--- config.mk ---
export PLATFORM = ihp-sg13g2
export DESIGN_NAME = nmea_sentence_gen
export DESIGN_NICKNAME = d
export VERILOG_FILES = /design/src/rtl/nmea_pkg.sv /design/src/rtl/nmea_sentence_gen_bin2bcd.sv /design/src/rtl/nmea_sentence_gen.sv
export SDC_FILE = /design/constraint.sdc
export NUM_CORES = 1
export LEC_CHECK = 0
export BUFFER_PORTS_ARGS = -buffer_cell sg13g2_buf_2
export CAP_MARGIN = 20
export CORE_MARGIN = 20
export CORE_UTILIZATION = 55
export DETAILED_ROUTE_END_ITERATION = 10
export GPL_ROUTABILITY_DRIVEN = 0
export PLACE_DENSITY_LB_ADDON = 0.08
export SETUP_SLACK_MARGIN = 0.2
export SLEW_MARGIN = 10
export SYNTH_ARGS = -nofsm -noshare
export SYNTH_HDL_FRONTEND = slang
export SYNTH_HIERARCHICAL = 1
export SYNTH_SLANG_ARGS = --single-unit
--- constraint.sdc ---
create_clock -name clk -period 3.55 [get_ports clk]
set_clock_uncertainty 0.15 [all_clocks]
set_input_delay 0.71 -clock clk [delete_from_list [all_inputs] [get_ports clk]]
set_output_delay 0.71 -clock clk [all_outputs]
set_load 0.01 [all_outputs]
--- src/rtl/nmea_pkg.sv ---
// rtl/nmea_pkg.sv - shared constants, state type and helpers for the RMC sentence generator
package nmea_pkg;

    localparam logic [7:0] ASCII_DOLLAR = 8'h24;
    localparam logic [7:0] ASCII_COMMA  = 8'h2C;
    localparam logic [7:0] ASCII_DOT    = 8'h2E;
    localparam logic [7:0] ASCII_STAR   = 8'h2A;
    localparam logic [7:0] ASCII_CR     = 8'h0D;
    localparam logic [7:0] ASCII_LF     = 8'h0A;
    localparam logic [7:0] ASCII_N      = 8'h4E;
    localparam logic [7:0] ASCII_S      = 8'h53;
    localparam logic [7:0] ASCII_E      = 8'h45;
    localparam logic [7:0] ASCII_W      = 8'h57;
    localparam logic [7:0] ASCII_R      = 8'h52;
    localparam logic [7:0] ASCII_M      = 8'h4D;
    localparam logic [7:0] ASCII_C      = 8'h43;

    typedef enum logic [1:0] {IDLE, CONVERT, SEND} state_t;

    localparam int BCD_DIGITS = 10;
    localparam int UTC_DIGITS = 9;
    localparam int LAT_DIGITS = 8;
    localparam int LON_DIGITS = 9;
    localparam int SPD_DIGITS = 5;

    localparam logic [31:0] UTC_MAX = 32'd999999999;
    localparam logic [31:0] LAT_MAX = 32'd99999999;
    localparam logic [31:0] LON_MAX = 32'd999999999;
    localparam logic [31:0] SPD_MAX = 32'd99999;

    localparam int SENTENCE_LEN = 60;
    localparam logic [5:0] LAST_IDX     = 6'(SENTENCE_LEN - 1);
    // Checksum covers the bytes between '$' (index 0) and '*' (index 55)
    localparam logic [5:0] CS_FIRST_IDX = 6'd1;
    localparam logic [5:0] CS_LAST_IDX  = 6'd54;

    function automatic logic [7:0] hex_ascii(input logic [3:0] n);
        return (n < 4'd10) ? {4'h3, n} : (8'h37 + {4'h0, n});
    endfunction

    function automatic logic [7:0] digit_ascii(input logic [3:0] d);
        return {4'h3, d};
    endfunction

    function automatic logic [31:0] saturate(input logic [31:0] v, input logic [31:0] lim);
        return (v > lim) ? lim : v;
    endfunction

endpackage

--- src/rtl/nmea_sentence_gen_bin2bcd.sv ---
// rtl/nmea_sentence_gen_bin2bcd.sv - sequential double-dabble, 32-bit binary to 10 BCD digits
module nmea_bin2bcd
    import nmea_pkg::*;
(
    input  logic                    clk,
    input  logic                    rst,
    input  logic                    load,
    input  logic [31:0]             bin,
    output logic [4*BCD_DIGITS-1:0] bcd,
    output logic                    done
);

    logic [31:0]             shreg;
    logic [5:0]              cnt;
    logic [4*BCD_DIGITS-1:0] adj;

    always_comb begin
        adj = '0;
        for (int i = 0; i < BCD_DIGITS; i++) begin
            adj[4*i +: 4] = (bcd[4*i +: 4] >= 4'd5) ? (bcd[4*i +: 4] + 4'd3) : bcd[4*i +: 4];
        end
    end

    always_ff @(posedge clk) begin
        if (rst) begin
            shreg <= '0;
            bcd   <= '0;
            cnt   <= '0;
            done  <= 1'b0;
        end else if (load) begin
            shreg <= bin;
            bcd   <= '0;
            cnt   <= 6'd32;
            done  <= 1'b0;
        end else if (cnt != 6'd0) begin
            bcd   <= {adj[4*BCD_DIGITS-2:0], shreg[31]};
            shreg <= {shreg[30:0], 1'b0};
            cnt   <= cnt - 6'd1;
            done  <= (cnt == 6'd1);
        end else begin
            done  <= 1'b0;
        end
    end

endmodule

--- src/rtl/nmea_sentence_gen.sv ---
// rtl/nmea_sentence_gen.sv - serialises one binary fix as a checksummed $xxRMC byte stream
module nmea_sentence_gen
    import nmea_pkg::*;
#(
    parameter logic [15:0] TALKER      = 16'h4750,
    parameter logic [7:0]  STATUS_CHAR = 8'h41
) (
    input  logic        clk,
    input  logic        rst,
    input  logic        start,
    output logic        start_ready,
    input  logic [31:0] utc_time,
    input  logic [31:0] latitude,
    input  logic        north,
    input  logic [31:0] longitude,
    input  logic        east,
    input  logic [31:0] ground_speed,
    output logic [7:0]  m_tdata,
    output logic        m_tvalid,
    input  logic        m_tready,
    output logic        m_tlast,
    output logic        busy
);

    state_t      state;
    logic [31:0] utc_f, lat_f, lon_f, spd_f;
    logic        north_f, east_f;
    logic        load_q;
    logic [1:0]  cvt_idx;
    logic [1:0]  bin_sel;
    logic        cvt_load;
    logic [31:0] cvt_bin;
    logic [4*BCD_DIGITS-1:0] cvt_bcd;
    logic        cvt_done;
    logic [4*UTC_DIGITS-1:0] utc_bcd;
    logic [4*LAT_DIGITS-1:0] lat_bcd;
    logic [4*LON_DIGITS-1:0] lon_bcd;
    logic [4*SPD_DIGITS-1:0] spd_bcd;
    logic [5:0]  idx;
    logic [5:0]  nidx;
    logic [7:0]  cs;
    logic [7:0]  next_byte;
    logic        unused_bcd;

    // The next conversion is loaded in the very cycle the previous one reports done
    assign bin_sel    = cvt_done ? (cvt_idx + 2'd1) : cvt_idx;
    assign cvt_load   = load_q || (cvt_done && cvt_idx != 2'd3);
    assign unused_bcd = ^cvt_bcd[4*BCD_DIGITS-1:4*UTC_DIGITS];

    always_comb begin
        cvt_bin = utc_f;
        case (bin_sel)
            2'd0:    cvt_bin = utc_f;
            2'd1:    cvt_bin = lat_f;
            2'd2:    cvt_bin = lon_f;
            default: cvt_bin = spd_f;
        endcase
    end

    nmea_bin2bcd u_bin2bcd (
        .clk  (clk),
        .rst  (rst),
        .load (cvt_load),
        .bin  (cvt_bin),
        .bcd  (cvt_bcd),
        .done (cvt_done)
    );

    assign nidx = idx + 6'd1;

    always_comb begin
        next_byte = 8'h00;
        case (nidx)
            6'd0:  next_byte = ASCII_DOLLAR;
            6'd1:  next_byte = TALKER[15:8];
            6'd2:  next_byte = TALKER[7:0];
            6'd3:  next_byte = ASCII_R;
            6'd4:  next_byte = ASCII_M;
            6'd5:  next_byte = ASCII_C;
            6'd6, 6'd17, 6'd19, 6'd29, 6'd31, 6'd42, 6'd44,
            6'd51, 6'd52, 6'd53, 6'd54: next_byte = ASCII_COMMA;
            6'd13, 6'd24, 6'd37, 6'd48: next_byte = ASCII_DOT;
            6'd7:  next_byte = digit_ascii(utc_bcd[35:32]);
            6'd8:  next_byte = digit_ascii(utc_bcd[31:28]);
            6'd9:  next_byte = digit_ascii(utc_bcd[27:24]);
            6'd10: next_byte = digit_ascii(utc_bcd[23:20]);
            6'd11: next_byte = digit_ascii(utc_bcd[19:16]);
            6'd12: next_byte = digit_ascii(utc_bcd[15:12]);
            6'd14: next_byte = digit_ascii(utc_bcd[11:8]);
            6'd15: next_byte = digit_ascii(utc_bcd[7:4]);
            6'd16: next_byte = digit_ascii(utc_bcd[3:0]);
            6'd18: next_byte = STATUS_CHAR;
            6'd20: next_byte = digit_ascii(lat_bcd[31:28]);
            6'd21: next_byte = digit_ascii(lat_bcd[27:24]);
            6'd22: next_byte = digit_ascii(lat_bcd[23:20]);
            6'd23: next_byte = digit_ascii(lat_bcd[19:16]);
            6'd25: next_byte = digit_ascii(lat_bcd[15:12]);
            6'd26: next_byte = digit_ascii(lat_bcd[11:8]);
            6'd27: next_byte = digit_ascii(lat_bcd[7:4]);
            6'd28: next_byte = digit_ascii(lat_bcd[3:0]);
            6'd30: next_byte = north_f ? ASCII_N : ASCII_S;
            6'd32: next_byte = digit_ascii(lon_bcd[35:32]);
            6'd33: next_byte = digit_ascii(lon_bcd[31:28]);
            6'd34: next_byte = digit_ascii(lon_bcd[27:24]);
            6'd35: next_byte = digit_ascii(lon_bcd[23:20]);
            6'd36: next_byte = digit_ascii(lon_bcd[19:16]);
            6'd38: next_byte = digit_ascii(lon_bcd[15:12]);
            6'd39: next_byte = digit_ascii(lon_bcd[11:8]);
            6'd40: next_byte = digit_ascii(lon_bcd[7:4]);
            6'd41: next_byte = digit_ascii(lon_bcd[3:0]);
            6'd43: next_byte = east_f ? ASCII_E : ASCII_W;
            6'd45: next_byte = digit_ascii(spd_bcd[19:16]);
            6'd46: next_byte = digit_ascii(spd_bcd[15:12]);
            6'd47: next_byte = digit_ascii(spd_bcd[11:8]);
            6'd49: next_byte = digit_ascii(spd_bcd[7:4]);
            6'd50: next_byte = digit_ascii(spd_bcd[3:0]);
            6'd55: next_byte = ASCII_STAR;
            6'd56: next_byte = hex_ascii(cs[7:4]);
            6'd57: next_byte = hex_ascii(cs[3:0]);
            6'd58: next_byte = ASCII_CR;
            6'd59: next_byte = ASCII_LF;
            default: next_byte = 8'h00;
        endcase
    end

    always_ff @(posedge clk) begin
        if (rst) begin
            state       <= IDLE;
            start_ready <= 1'b1;
            busy        <= 1'b0;
            m_tvalid    <= 1'b0;
            m_tlast     <= 1'b0;
            m_tdata     <= '0;
            cs          <= '0;
            idx         <= '0;
            load_q      <= 1'b0;
            cvt_idx     <= '0;
            utc_f       <= '0;
            lat_f       <= '0;
            lon_f       <= '0;
            spd_f       <= '0;
            north_f     <= 1'b0;
            east_f      <= 1'b0;
            utc_bcd     <= '0;
            lat_bcd     <= '0;
            lon_bcd     <= '0;
            spd_bcd     <= '0;
        end else begin
            case (state)
                IDLE: begin
                    if (start && start_ready) begin
                        utc_f       <= saturate(utc_time, UTC_MAX);
                        lat_f       <= saturate(latitude, LAT_MAX);
                        lon_f       <= saturate(longitude, LON_MAX);
                        spd_f       <= saturate(ground_speed, SPD_MAX);
                        north_f     <= north;
                        east_f      <= east;
                        load_q      <= 1'b1;
                        cvt_idx     <= '0;
                        state       <= CONVERT;
                        start_ready <= 1'b0;
                        busy        <= 1'b1;
                    end
                end
                CONVERT: begin
                    load_q <= 1'b0;
                    if (cvt_done) begin
                        case (cvt_idx)
                            2'd0:    utc_bcd <= cvt_bcd[4*UTC_DIGITS-1:0];
                            2'd1:    lat_bcd <= cvt_bcd[4*LAT_DIGITS-1:0];
                            2'd2:    lon_bcd <= cvt_bcd[4*LON_DIGITS-1:0];
                            default: spd_bcd <= cvt_bcd[4*SPD_DIGITS-1:0];
                        endcase
                        cvt_idx <= cvt_idx + 2'd1;
                        if (cvt_idx == 2'd3) begin
                            state    <= SEND;
                            m_tvalid <= 1'b1;
                            m_tdata  <= ASCII_DOLLAR;
                            m_tlast  <= 1'b0;
                            idx      <= '0;
                        end
                    end
                end
                SEND: begin
                    if (m_tvalid && m_tready) begin
                        if (idx >= CS_FIRST_IDX && idx <= CS_LAST_IDX) begin
                            cs <= cs ^ m_tdata;
                        end
                        if (idx == LAST_IDX) begin
                            state       <= IDLE;
                            m_tvalid    <= 1'b0;
                            m_tlast     <= 1'b0;
                            m_tdata     <= '0;
                            cs          <= '0;
                            start_ready <= 1'b1;
                            busy        <= 1'b0;
                        end else begin
                            idx     <= nidx;
                            m_tdata <= next_byte;
                            m_tlast <= (nidx == LAST_IDX);
                        end
                    end
                end
                default: state <= IDLE;
            endcase
        end
    end

endmodule

==> results.sh, run 1 <==
export IMPL_wire_per_inst_um=28.71
export IMPL_total_power_mw=10.27
export IMPL_syn_instance_count=2219
export IMPL_drt_pre_antenna_iters=5
export IMPL_final_max_slew_viol_count=0
export IMPL_die_h_um=287.4
export IMPL_drc_errors=0
export IMPL_max_cap_viol_count=0
export IMPL_r2r_end="m_tdata[3]"
export IMPL_place_area_um2=37340
export IMPL_rr_startpoint="idx[1]"
export IMPL_ios=146
export IMPL_cpPeakStageDelay_ns=0.33
export IMPL_die_area_um2=82580
export IMPL_num_antenna_cells=0
export IMPL_slew_headroom_pct=73.81
export IMPL_clk_pin_slew_ns=0.03
export IMPL_crit_family="simple AND/OR/NAND/NOR gates"
export IMPL_nWellTaps=0
export IMPL_arrival_ns=2.26
export IMPL_grt_pass1_vias=17208
export IMPL_min_path_cells=2
export IMPL_htreeDepth=3
export IMPL_final_common_cell="nand2_1"
export IMPL_coreArea_um2=59800
export IMPL_yosysWarnings=4
export IMPL_layout_common_cells="nand2_1 (340), dfrbpq_1 (334), tiehi (334), nor2_1 (282), buf_1 (246)"
export IMPL_crit_path_start_kind="register"
export IMPL_final_area_um2=39730
export IMPL_holdCritPathClass="reg2reg"
export IMPL_dr_wl_metal3_um=32580
export IMPL_grt_usage_pct=12.67
export IMPL_die_width_um=287.4
export IMPL_multi_input_area_um2=14930
export IMPL_cp_data_required_time_ns=3.57
export IMPL_cpMaxStageDelayCell="nor4_1"
export IMPL_fin_crit_sh_pct=63.02
export IMPL_numCtsBuffers=51
export IMPL_hold_violations=0
export IMPL_area_delta_synth_final_pct=18.07
export IMPL_cts_repair_resized=0
export IMPL_cts_root_buf="buf_8"
export IMPL_setup_tns_ns=0
export IMPL_cts_buffer_depth=3
export IMPL_cts_tree="built"
export IMPL_cts_sinks=334
export IMPL_leakage_nw=1438
export IMPL_drtIter0Drc=1291
export IMPL_dp_hpwl_um=64830
export IMPL_drtAntennaViolNets=0
export IMPL_clkLatencyLatePin_ns=0.33
export IMPL_critPathBufInv=2
export IMPL_critPathMaxFanout=8
export IMPL_io_buffer_count=144
export IMPL_vias_per_cell=6.325
export IMPL_fin_nets=2943
export IMPL_synth_area_um2=33650
export IMPL_rsz0062_at_grt="no"
export IMPL_routed_wl_um=80800
export IMPL_vdd_ir_drop_max_uv=17310
export IMPL_antenna_found_initial=0
export IMPL_path_class="reg2reg"
export IMPL_r2r_slack_ns=1.31
export IMPL_end_kind="register"
export IMPL_post_cts_repair_setup_buffers=0
export IMPL_wl_metal4_um=5802
export IMPL_fillers=3062
export IMPL_dr_total_vias=17799
export IMPL_overflow=0
export IMPL_ctsHoldBuffers=0
export IMPL_setup_viol=0
export IMPL_grt_max_degree=9
export IMPL_start_util_pct=56.27
export IMPL_crit_chain="buf_1 > buf_1 > or2_1 > nor3_1 > a221oi_1 > nand4_1 > nor4_1 > a221oi_1"
export IMPL_grt_pass1_wl_um=121600
export IMPL_fp_row_count=64
export IMPL_wl_metal2_um=42400
export IMPL_max_freq_mhz=447.0
export IMPL_tightest_slew_ns=0.6568
export IMPL_hold_start="u_bin2bcd/bcd[3]"
export IMPL_fin_crit_ns=2.237
export IMPL_drv_fanout=0
export IMPL_reg2regPathDepth=8
export IMPL_holdPathEnd="utc_bcd[3]"
export IMPL_final_layout_size_suffix_gt1_share_pct=8.458
export IMPL_ff_latch_area_um2=16360
export IMPL_synth_avg_cell_area_um2=15.17
export IMPL_power_density_nw_per_um2=258.5
export IMPL_status="finished clean"
[layout make-up]
cell class / count / area share [%]
Multi-Input combinational cell: 1604 / 37.56
Inverter: 87 / 1.196
Timing Repair Buffer: 394 / 7.873
Tie cell: 337 / 6.156
Clock buffer: 57 / 6.014
Sequential cell: 334 / 41.18
Clock inverter: 1 / 0.01827
[layer usage]
metal / up-vias / global-route usage (%) / share of wire (%)
Metal5: - / 0 / 0.028
Metal4: 6 / 1.036 / 7.2
Metal3: 717 / 18.17 / 40
Metal2: 8261 / 33.13 / 52
Metal1: 8815 / - / -
[through the flow]
| stage | util (%) | instances | hold slack, ns | setup WS [ns] |
|---|---|---|---|---|
| after floorplan | - | 2553 | 0.1224 | 1.704 |
| after global placement | 62.43 | 2756 | 0.1358 | 1.187 |
| after detailed placement | 62.43 | 2756 | 0.1414 | 1.113 |
| after CTS | 66.44 | 2814 | 0.1479 | 1.335 |
| after global routing | 66.44 | 2814 | 0.1589 | 1.190 |
| final | 66.44 | 2814 | 0.1466 | 1.313 |
[worst min-delay path, delay by kind of cell (launching register included)]
family          cells  cell delay, ns
flops               1            0.17
simple gates        1            0.04
compound gates      1            0.05
[power by group]
group	switching (mW)	internal, mW
clock network	1.13	2.14
registers	0.172	5.50
logic	0.879	0.449
total	2.18	8.09
[sequential cells by signal, summed over array words and instances (netlist names)]
name and cells:
utc_bcd 36, u_bin2bcd/done 1, cvt_idx 2, lat_bcd 32
load_q 1, m_tvalid 1, m_tdata 7, state 2
utc_f 30, cs 7, u_bin2bcd/cnt 6, north_f 1
m_tlast 1, idx 6, east_f 1, lon_bcd 36
spd_bcd 20, spd_f 17, lon_f 30, u_bin2bcd/bcd 36
u_bin2bcd/shreg 32, start_ready 1, lat_f 27, busy 1
[worst max-delay path by stage]
stage,startpoint,end,slack (ns),depth (start not counted)
final,idx[1],m_tdata[3],1.31,8
after global routing,u_bin2bcd/done,u_bin2bcd/shreg[1],1.19,13
after CTS,idx[1],m_tdata[3],1.33,8
after detailed placement,start,spd_f[6],1.11,9
after global placement,start,spd_f[6],1.19,9
after floorplan,ground_speed[25],spd_f[13],1.70,8
(Power assumes the default switching activity.)
==> run 2: changes to the inputs <==
- clock period: 3.55 -> 2.3 ns (I/O delays scaled with it)
==> results.sh, run 2 (same netlist as run 1, synthesis figures left out) <==
export IMPL_setup_slack_ns=0.3231
export IMPL_vdd_ir_drop_max_uv=13710
export IMPL_grt_usage_pct=13.01
export IMPL_instances_no_fill=2835
export IMPL_wire_per_inst_um=29.08
export IMPL_place_inst=2777
export IMPL_max_cap_viol_count=0
export IMPL_multi_input_area_um2=14930
export IMPL_htreeDepth=3
export IMPL_numCtsBuffers=51
export IMPL_holdCritPathClass="reg2reg"
export IMPL_io_buffer_count=144
export IMPL_cts_sinks=334
export IMPL_busiest_layer="Metal2"
export IMPL_cts_buffer_depth=3
export IMPL_fin_crit_sh_pct=85.95
export IMPL_grt_max_degree=9
export IMPL_antenna_found_initial=0
export IMPL_grt_use_metal2_pct=34.61
export IMPL_crit_path_start_kind="register"
export IMPL_leakage_nw=1433
export IMPL_final_area_um2=39930
export IMPL_coreArea_um2=59800
export IMPL_worstSetupStartpoint="idx[0]"
export IMPL_power_density_nw_per_um2=398.5
export IMPL_grt_metal3_usage_pct=18.36
export IMPL_ctsHoldBuffers=0
export IMPL_hold_start="u_bin2bcd/cnt[3]"
export IMPL_dp_hpwl_um=66170
export IMPL_clk_pin_slew_ns=0.03
export IMPL_fp_row_count=64
export IMPL_setup_tns_ns=0
export IMPL_vias_per_cell=6.429
export IMPL_die_width_um=287.4
export IMPL_final_common_cell="nand2_1"
export IMPL_cts_root_buf="buf_8"
export IMPL_post_cts_repair_setup_buffers=0
export IMPL_drtIter0Drc=1454
export IMPL_fin_nets=2964
export IMPL_place_area_um2=37530
export IMPL_path_class="reg2reg"
export IMPL_area_delta_synth_final_pct=18.65
export IMPL_slew_headroom_pct=83.50
export IMPL_final_max_slew_viol_count=0
export IMPL_arrival_ns=2.00
export IMPL_rr_startpoint="idx[0]"
export IMPL_cts_tree="built"
export IMPL_die_h_um=287.4
export IMPL_nWellTaps=0
export IMPL_use_metal4_pct=0.8003
export IMPL_final_layout_size_suffix_gt1_share_pct=8.677
export IMPL_setup_viol=0
export IMPL_start_util_pct=56.27
export IMPL_grt_pass1_vias=17603
export IMPL_clkLatencyLatePin_ns=0.33
export IMPL_routed_wl_um=82450
export IMPL_overflow=0
export IMPL_cp_data_required_time_ns=2.33
export IMPL_cts_repair_resized=0
export IMPL_tightest_slew_ns=0.4138
export IMPL_drtAntennaViolNets=0
export IMPL_rsz0062_at_grt="no"
export IMPL_holdWs_ns=0.1455
export IMPL_max_freq_mhz=505.8
export IMPL_fin_crit_ns=1.977
export IMPL_layout_common_cells="nand2_1 (340), dfrbpq_1 (334), tiehi (334), nor2_1 (282), buf_1 (259)"
export IMPL_ios=146
export IMPL_grt_pass1_wl_um=125000
export IMPL_die_area_um2=82580
export IMPL_drv_fanout=0
export IMPL_end_kind="register"
export IMPL_hold_violations=0
export IMPL_ff_latch_area_um2=16360
export IMPL_drt_pre_antenna_iters=5
export IMPL_critPathMaxFanout=8
export IMPL_dp_slack_ns=0.3231
export IMPL_num_antenna_cells=0
export IMPL_fillers=3019
export IMPL_dr_total_vias=18225
export IMPL_status="finished clean"
export IMPL_drc_errors=0
export IMPL_reg_largest_list="lon_bcd: 36 flops, u_bin2bcd/bcd: 36 flops, utc_bcd: 36 flops"
[run 2: changes by cell type in the layout (fill, tap and decap cells not counted), sizes merged]
| cell | before | now |
|---|---|---|
| buf | 451 | 472 |
[run 2: worst max-delay path, cell delays in order, from the launching register on]
cell and delay [ns]:
dfrbpq_1 0.26, buf_1 0.20, buf_1 0.15, buf_1 0.16, nand2b_1 0.17, nand4_1 0.09
a21o_1 0.11, nand3_1 0.16, nor3_1 0.24, a221oi_1 0.14
[run 2: layout make-up]
type	instances	share of cell area [%]
inverter	87	1.191
clock inverter	1	0.01818
multi-input combinational	1604	37.38
timing repair buffer	415	8.325
tie	337	6.125
sequential	334	40.98
clock buffer	57	5.984
[run 2: where the power goes]
part	total [mW]	internal, mW	switching [mW]
Sequential	8.76	8.48	0.274
Combinational	2.09	0.724	1.36
Clock	5.07	3.30	1.76
[run 2: worst paths after layout]
check             depth (start not counted)             end  slack, ns
hold reg to reg                           1  u_bin2bcd/done       0.15
setup / recovery                          9      m_tdata[3]       0.32
hold / removal                            1  u_bin2bcd/done       0.15
setup reg to reg                          9      m_tdata[3]       0.32
[run 2: routing by layer]
| metal | routed length [um] | part of all wire [%] |
|---|---|---|
| Metal2 | 42900 | 52 |
| Metal3 | 32760 | 40 |
| Metal4 | 6695 | 8.1 |
| Metal5 | 98 | 0.12 |
[run 2: per-stage QoR]
stage / power, mW / utilization, %
floorplan: 10.26 / -
global placement: 10.81 / 62.76
detailed placement: 10.88 / 62.76
CTS: 15.90 / 66.77
global route: 16.40 / 66.77
finish: 15.91 / 66.77
==> run 3: changes to the inputs <==
--- a/config.mk
+++ b/config.mk
@@ -6,4 +6,5 @@
 export NUM_CORES = 1
 export LEC_CHECK = 0
+export ABC_AREA = 1
 export BUFFER_PORTS_ARGS = -buffer_cell sg13g2_buf_2
 export CAP_MARGIN = 20
==> constraint.sdc (replaced) <==
create_clock -name clk -period 2.3 [get_ports clk]
set_clock_uncertainty 0.15 [all_clocks]
set_input_delay 0 -clock clk [delete_from_list [all_inputs] [get_ports clk]]
set_output_delay 0 -clock clk [all_outputs]
set_load 0.01 [all_outputs]
==> results.sh, run 3 <==
export IMPL_power_density_nw_per_um2=472.3
export IMPL_pwr_share_seq_pct=51.5
export IMPL_nWellTaps=0
export IMPL_combPwrFrac_pct=23.4
export IMPL_drc_errors=0
export IMPL_reg_largest_list="lon_bcd: 36 flops, u_bin2bcd/bcd: 36 flops, utc_bcd: 36 flops"
export IMPL_fin_nets=3318
export IMPL_fillers=2766
export IMPL_drt_pre_antenna_iters=5
export IMPL_holdPathEnd="lon_f[18]"
export IMPL_syn_instance_count=2425
export IMPL_num_antenna_cells=0
export IMPL_io_buffer_count=144
export IMPL_dr_total_vias=19208
export IMPL_hold_violations=0
export IMPL_grt_max_degree=9
export IMPL_layout_common_cells="nand2_1 (396), a21oi_1 (370), dfrbpq_1 (334), tiehi (334), inv_1 (266)"
export IMPL_end_kind="register"
export IMPL_start_util_pct=56.26
export IMPL_fin_crit_sh_pct=90.09
export IMPL_final_layout_size_suffix_gt1_share_pct=8.937
export IMPL_reg2regPathDepth=17
export IMPL_r2r_slack_ns=0.27
export IMPL_numCtsBuffers=51
export IMPL_cts_tree="built"
export IMPL_coreArea_um2=59570
export IMPL_cts_root_buf="buf_8"
export IMPL_dp_hpwl_um=63390
export IMPL_status="finished clean"
export IMPL_rsz0062_at_grt="yes"
export IMPL_fp_row_count=64
export IMPL_grt_pass1_vias=18437
export IMPL_synth_area_um2=33520
export IMPL_area_delta_synth_final_pct=26.43
export IMPL_crit_path_start_kind="primary input"
export IMPL_clk_pin_slew_ns=0.03
export IMPL_hold_start="longitude[31]"
export IMPL_drv_fanout=0
export IMPL_final_common_cell="nand2_1"
export IMPL_clkLatencyLatePin_ns=0.33
export IMPL_drtIter0Drc=1473
export IMPL_r2r_end="m_tdata[3]"
export IMPL_power_net_switching_mw=5.511
export IMPL_overflow=0
export IMPL_cts_buffer_depth=3
export IMPL_routed_wl_um=83000
export IMPL_setup_tns_ns=0
export IMPL_dp_slack_ns=0.3013
export IMPL_cts_sinks=334
export IMPL_slew_headroom_pct=80.46
export IMPL_drtAntennaViolNets=0
export IMPL_wire_per_inst_um=26.03
export IMPL_rr_startpoint="idx[1]"
export IMPL_setup_slack_ns=0.2278
export IMPL_arrival_ns=2.13
export IMPL_leakage_nw=1340
export IMPL_antenna_found_initial=0
export IMPL_htreeDepth=3
export IMPL_min_path_cells=5
export IMPL_max_freq_mhz=482.6
export IMPL_tightest_slew_ns=0.4898
export IMPL_postLayoutCoreUtil_pct=71.13
export IMPL_fin_crit_ns=2.072
export IMPL_setup_viol=0
export IMPL_final_max_slew_viol_count=0
export IMPL_p_clk_share_pct=25.1
export IMPL_path_class="in2reg"
export IMPL_critPathMaxFanout=7
export IMPL_holdCritPathClass="in2reg"
export IMPL_internal_power_mw=14.50
export IMPL_grt_pass1_wl_um=126800
export IMPL_multi_input_area_um2=14190
export IMPL_synth_avg_cell_area_um2=13.82
export IMPL_vdd_ir_drop_max_uv=14790
export IMPL_swShare_pct=27.54
export IMPL_die_area_um2=82290
export IMPL_yosysWarnings=4
export IMPL_grt_usage_pct=13.10
export IMPL_total_power_mw=20.01
export IMPL_die_h_um=286.9
export IMPL_cp_data_required_time_ns=2.35
export IMPL_vias_per_cell=6.023
export IMPL_ff_latch_area_um2=16360
export IMPL_ios=146
export IMPL_die_width_um=286.9
export IMPL_max_cap_viol_count=0
run 3: cell types whose count changed in the layout (fill, tap and decap cells not counted), moves of 40 or more:
cell / change
a21oi_1: +151
a221oi_1: -66
a22oi_1: -96
and2_1: -40
buf_1: -42
dlygate4sd3_1: +142
inv_1: +180
mux2_1: -43
nand2_1: +56
nand3_1: +79
nor3_1: -76
o21ai_1: +177
run 3: repair_timing:
item	in CTS	in global routing
setup buffers	0	8
resized for setup	0	7
hold buffers	142	0
endpoints found under the setup margin	0	29
hold endpoints to repair	110	0
run 3: worst max path at each step:
| stage | startpoint | to | slack (ns) | cells after the start |
|---|---|---|---|---|
| floorplan | idx[2] | m_tdata[3] | 0.73 | 16 |
| global placement | state[0] | idx[4] | 0.30 | 9 |
| detailed placement | state[0] | idx[4] | 0.30 | 9 |
| CTS | start_ready | utc_f[26] | 0.24 | 11 |
| global route | latitude[26] | lat_f[19] | 0.18 | 14 |
| finish | latitude[26] | lat_f[19] | 0.23 | 14 |
run 3: cell type report:
cell class	instances	area share, %
clock buffer	57	5.639
sequential	334	38.61
inverter	271	3.502
clock inverter	1	0.01713
tie	337	5.772
timing repair buffer	529	12.96
multi-input combinational	1660	33.50
run 3: power by group through the flow:
stage	Combinational [mW]	Sequential, mW	Clock, mW
2_1_floorplan	3.25	10.0	0
3_3_place_gp	4.14	10.3	0
3_5_place_dp	4.27	10.4	0
4_1_cts	4.54	10.3	5.04
5_1_grt	5.21	10.4	5.24
6_report	4.68	10.3	5.02
run 3: metal layers:
layer / track usage, % / vias up / wire length, um
Metal1: - / 9417 / -
Metal2: 34.86 / 8839 / 43790
Metal3: 18.03 / 942 / 32120
Metal4: 1.446 / 10 / 7051
Metal5: 0 / - / 41
run 3: critical path, stage by stage:
cell and delay (ns):
dlygate4sd3_1 0.37, buf_2 0.11, inv_1 0.05, nor3_1 0.12, nand4_1 0.14, buf_2 0.12, a21oi_1 0.09, nand4_1 0.15
and2_2 0.18, buf_1 0.14, buf_1 0.16, nand3_1 0.06, a21oi_1 0.06, dlygate4sd3_1 0.39
run 3: metrics by stage:
step                      std cells  hold slack, ns  instance area [um2]
final                          3189         0.05032                42380
after CTS                      3181         0.02024                42280
after global placement         2981         0.04485                37560
after detailed placement       2981         0.05099                37560
after floorplan                2759        -0.04426                35940
after global routing           3189         0.05991                42380
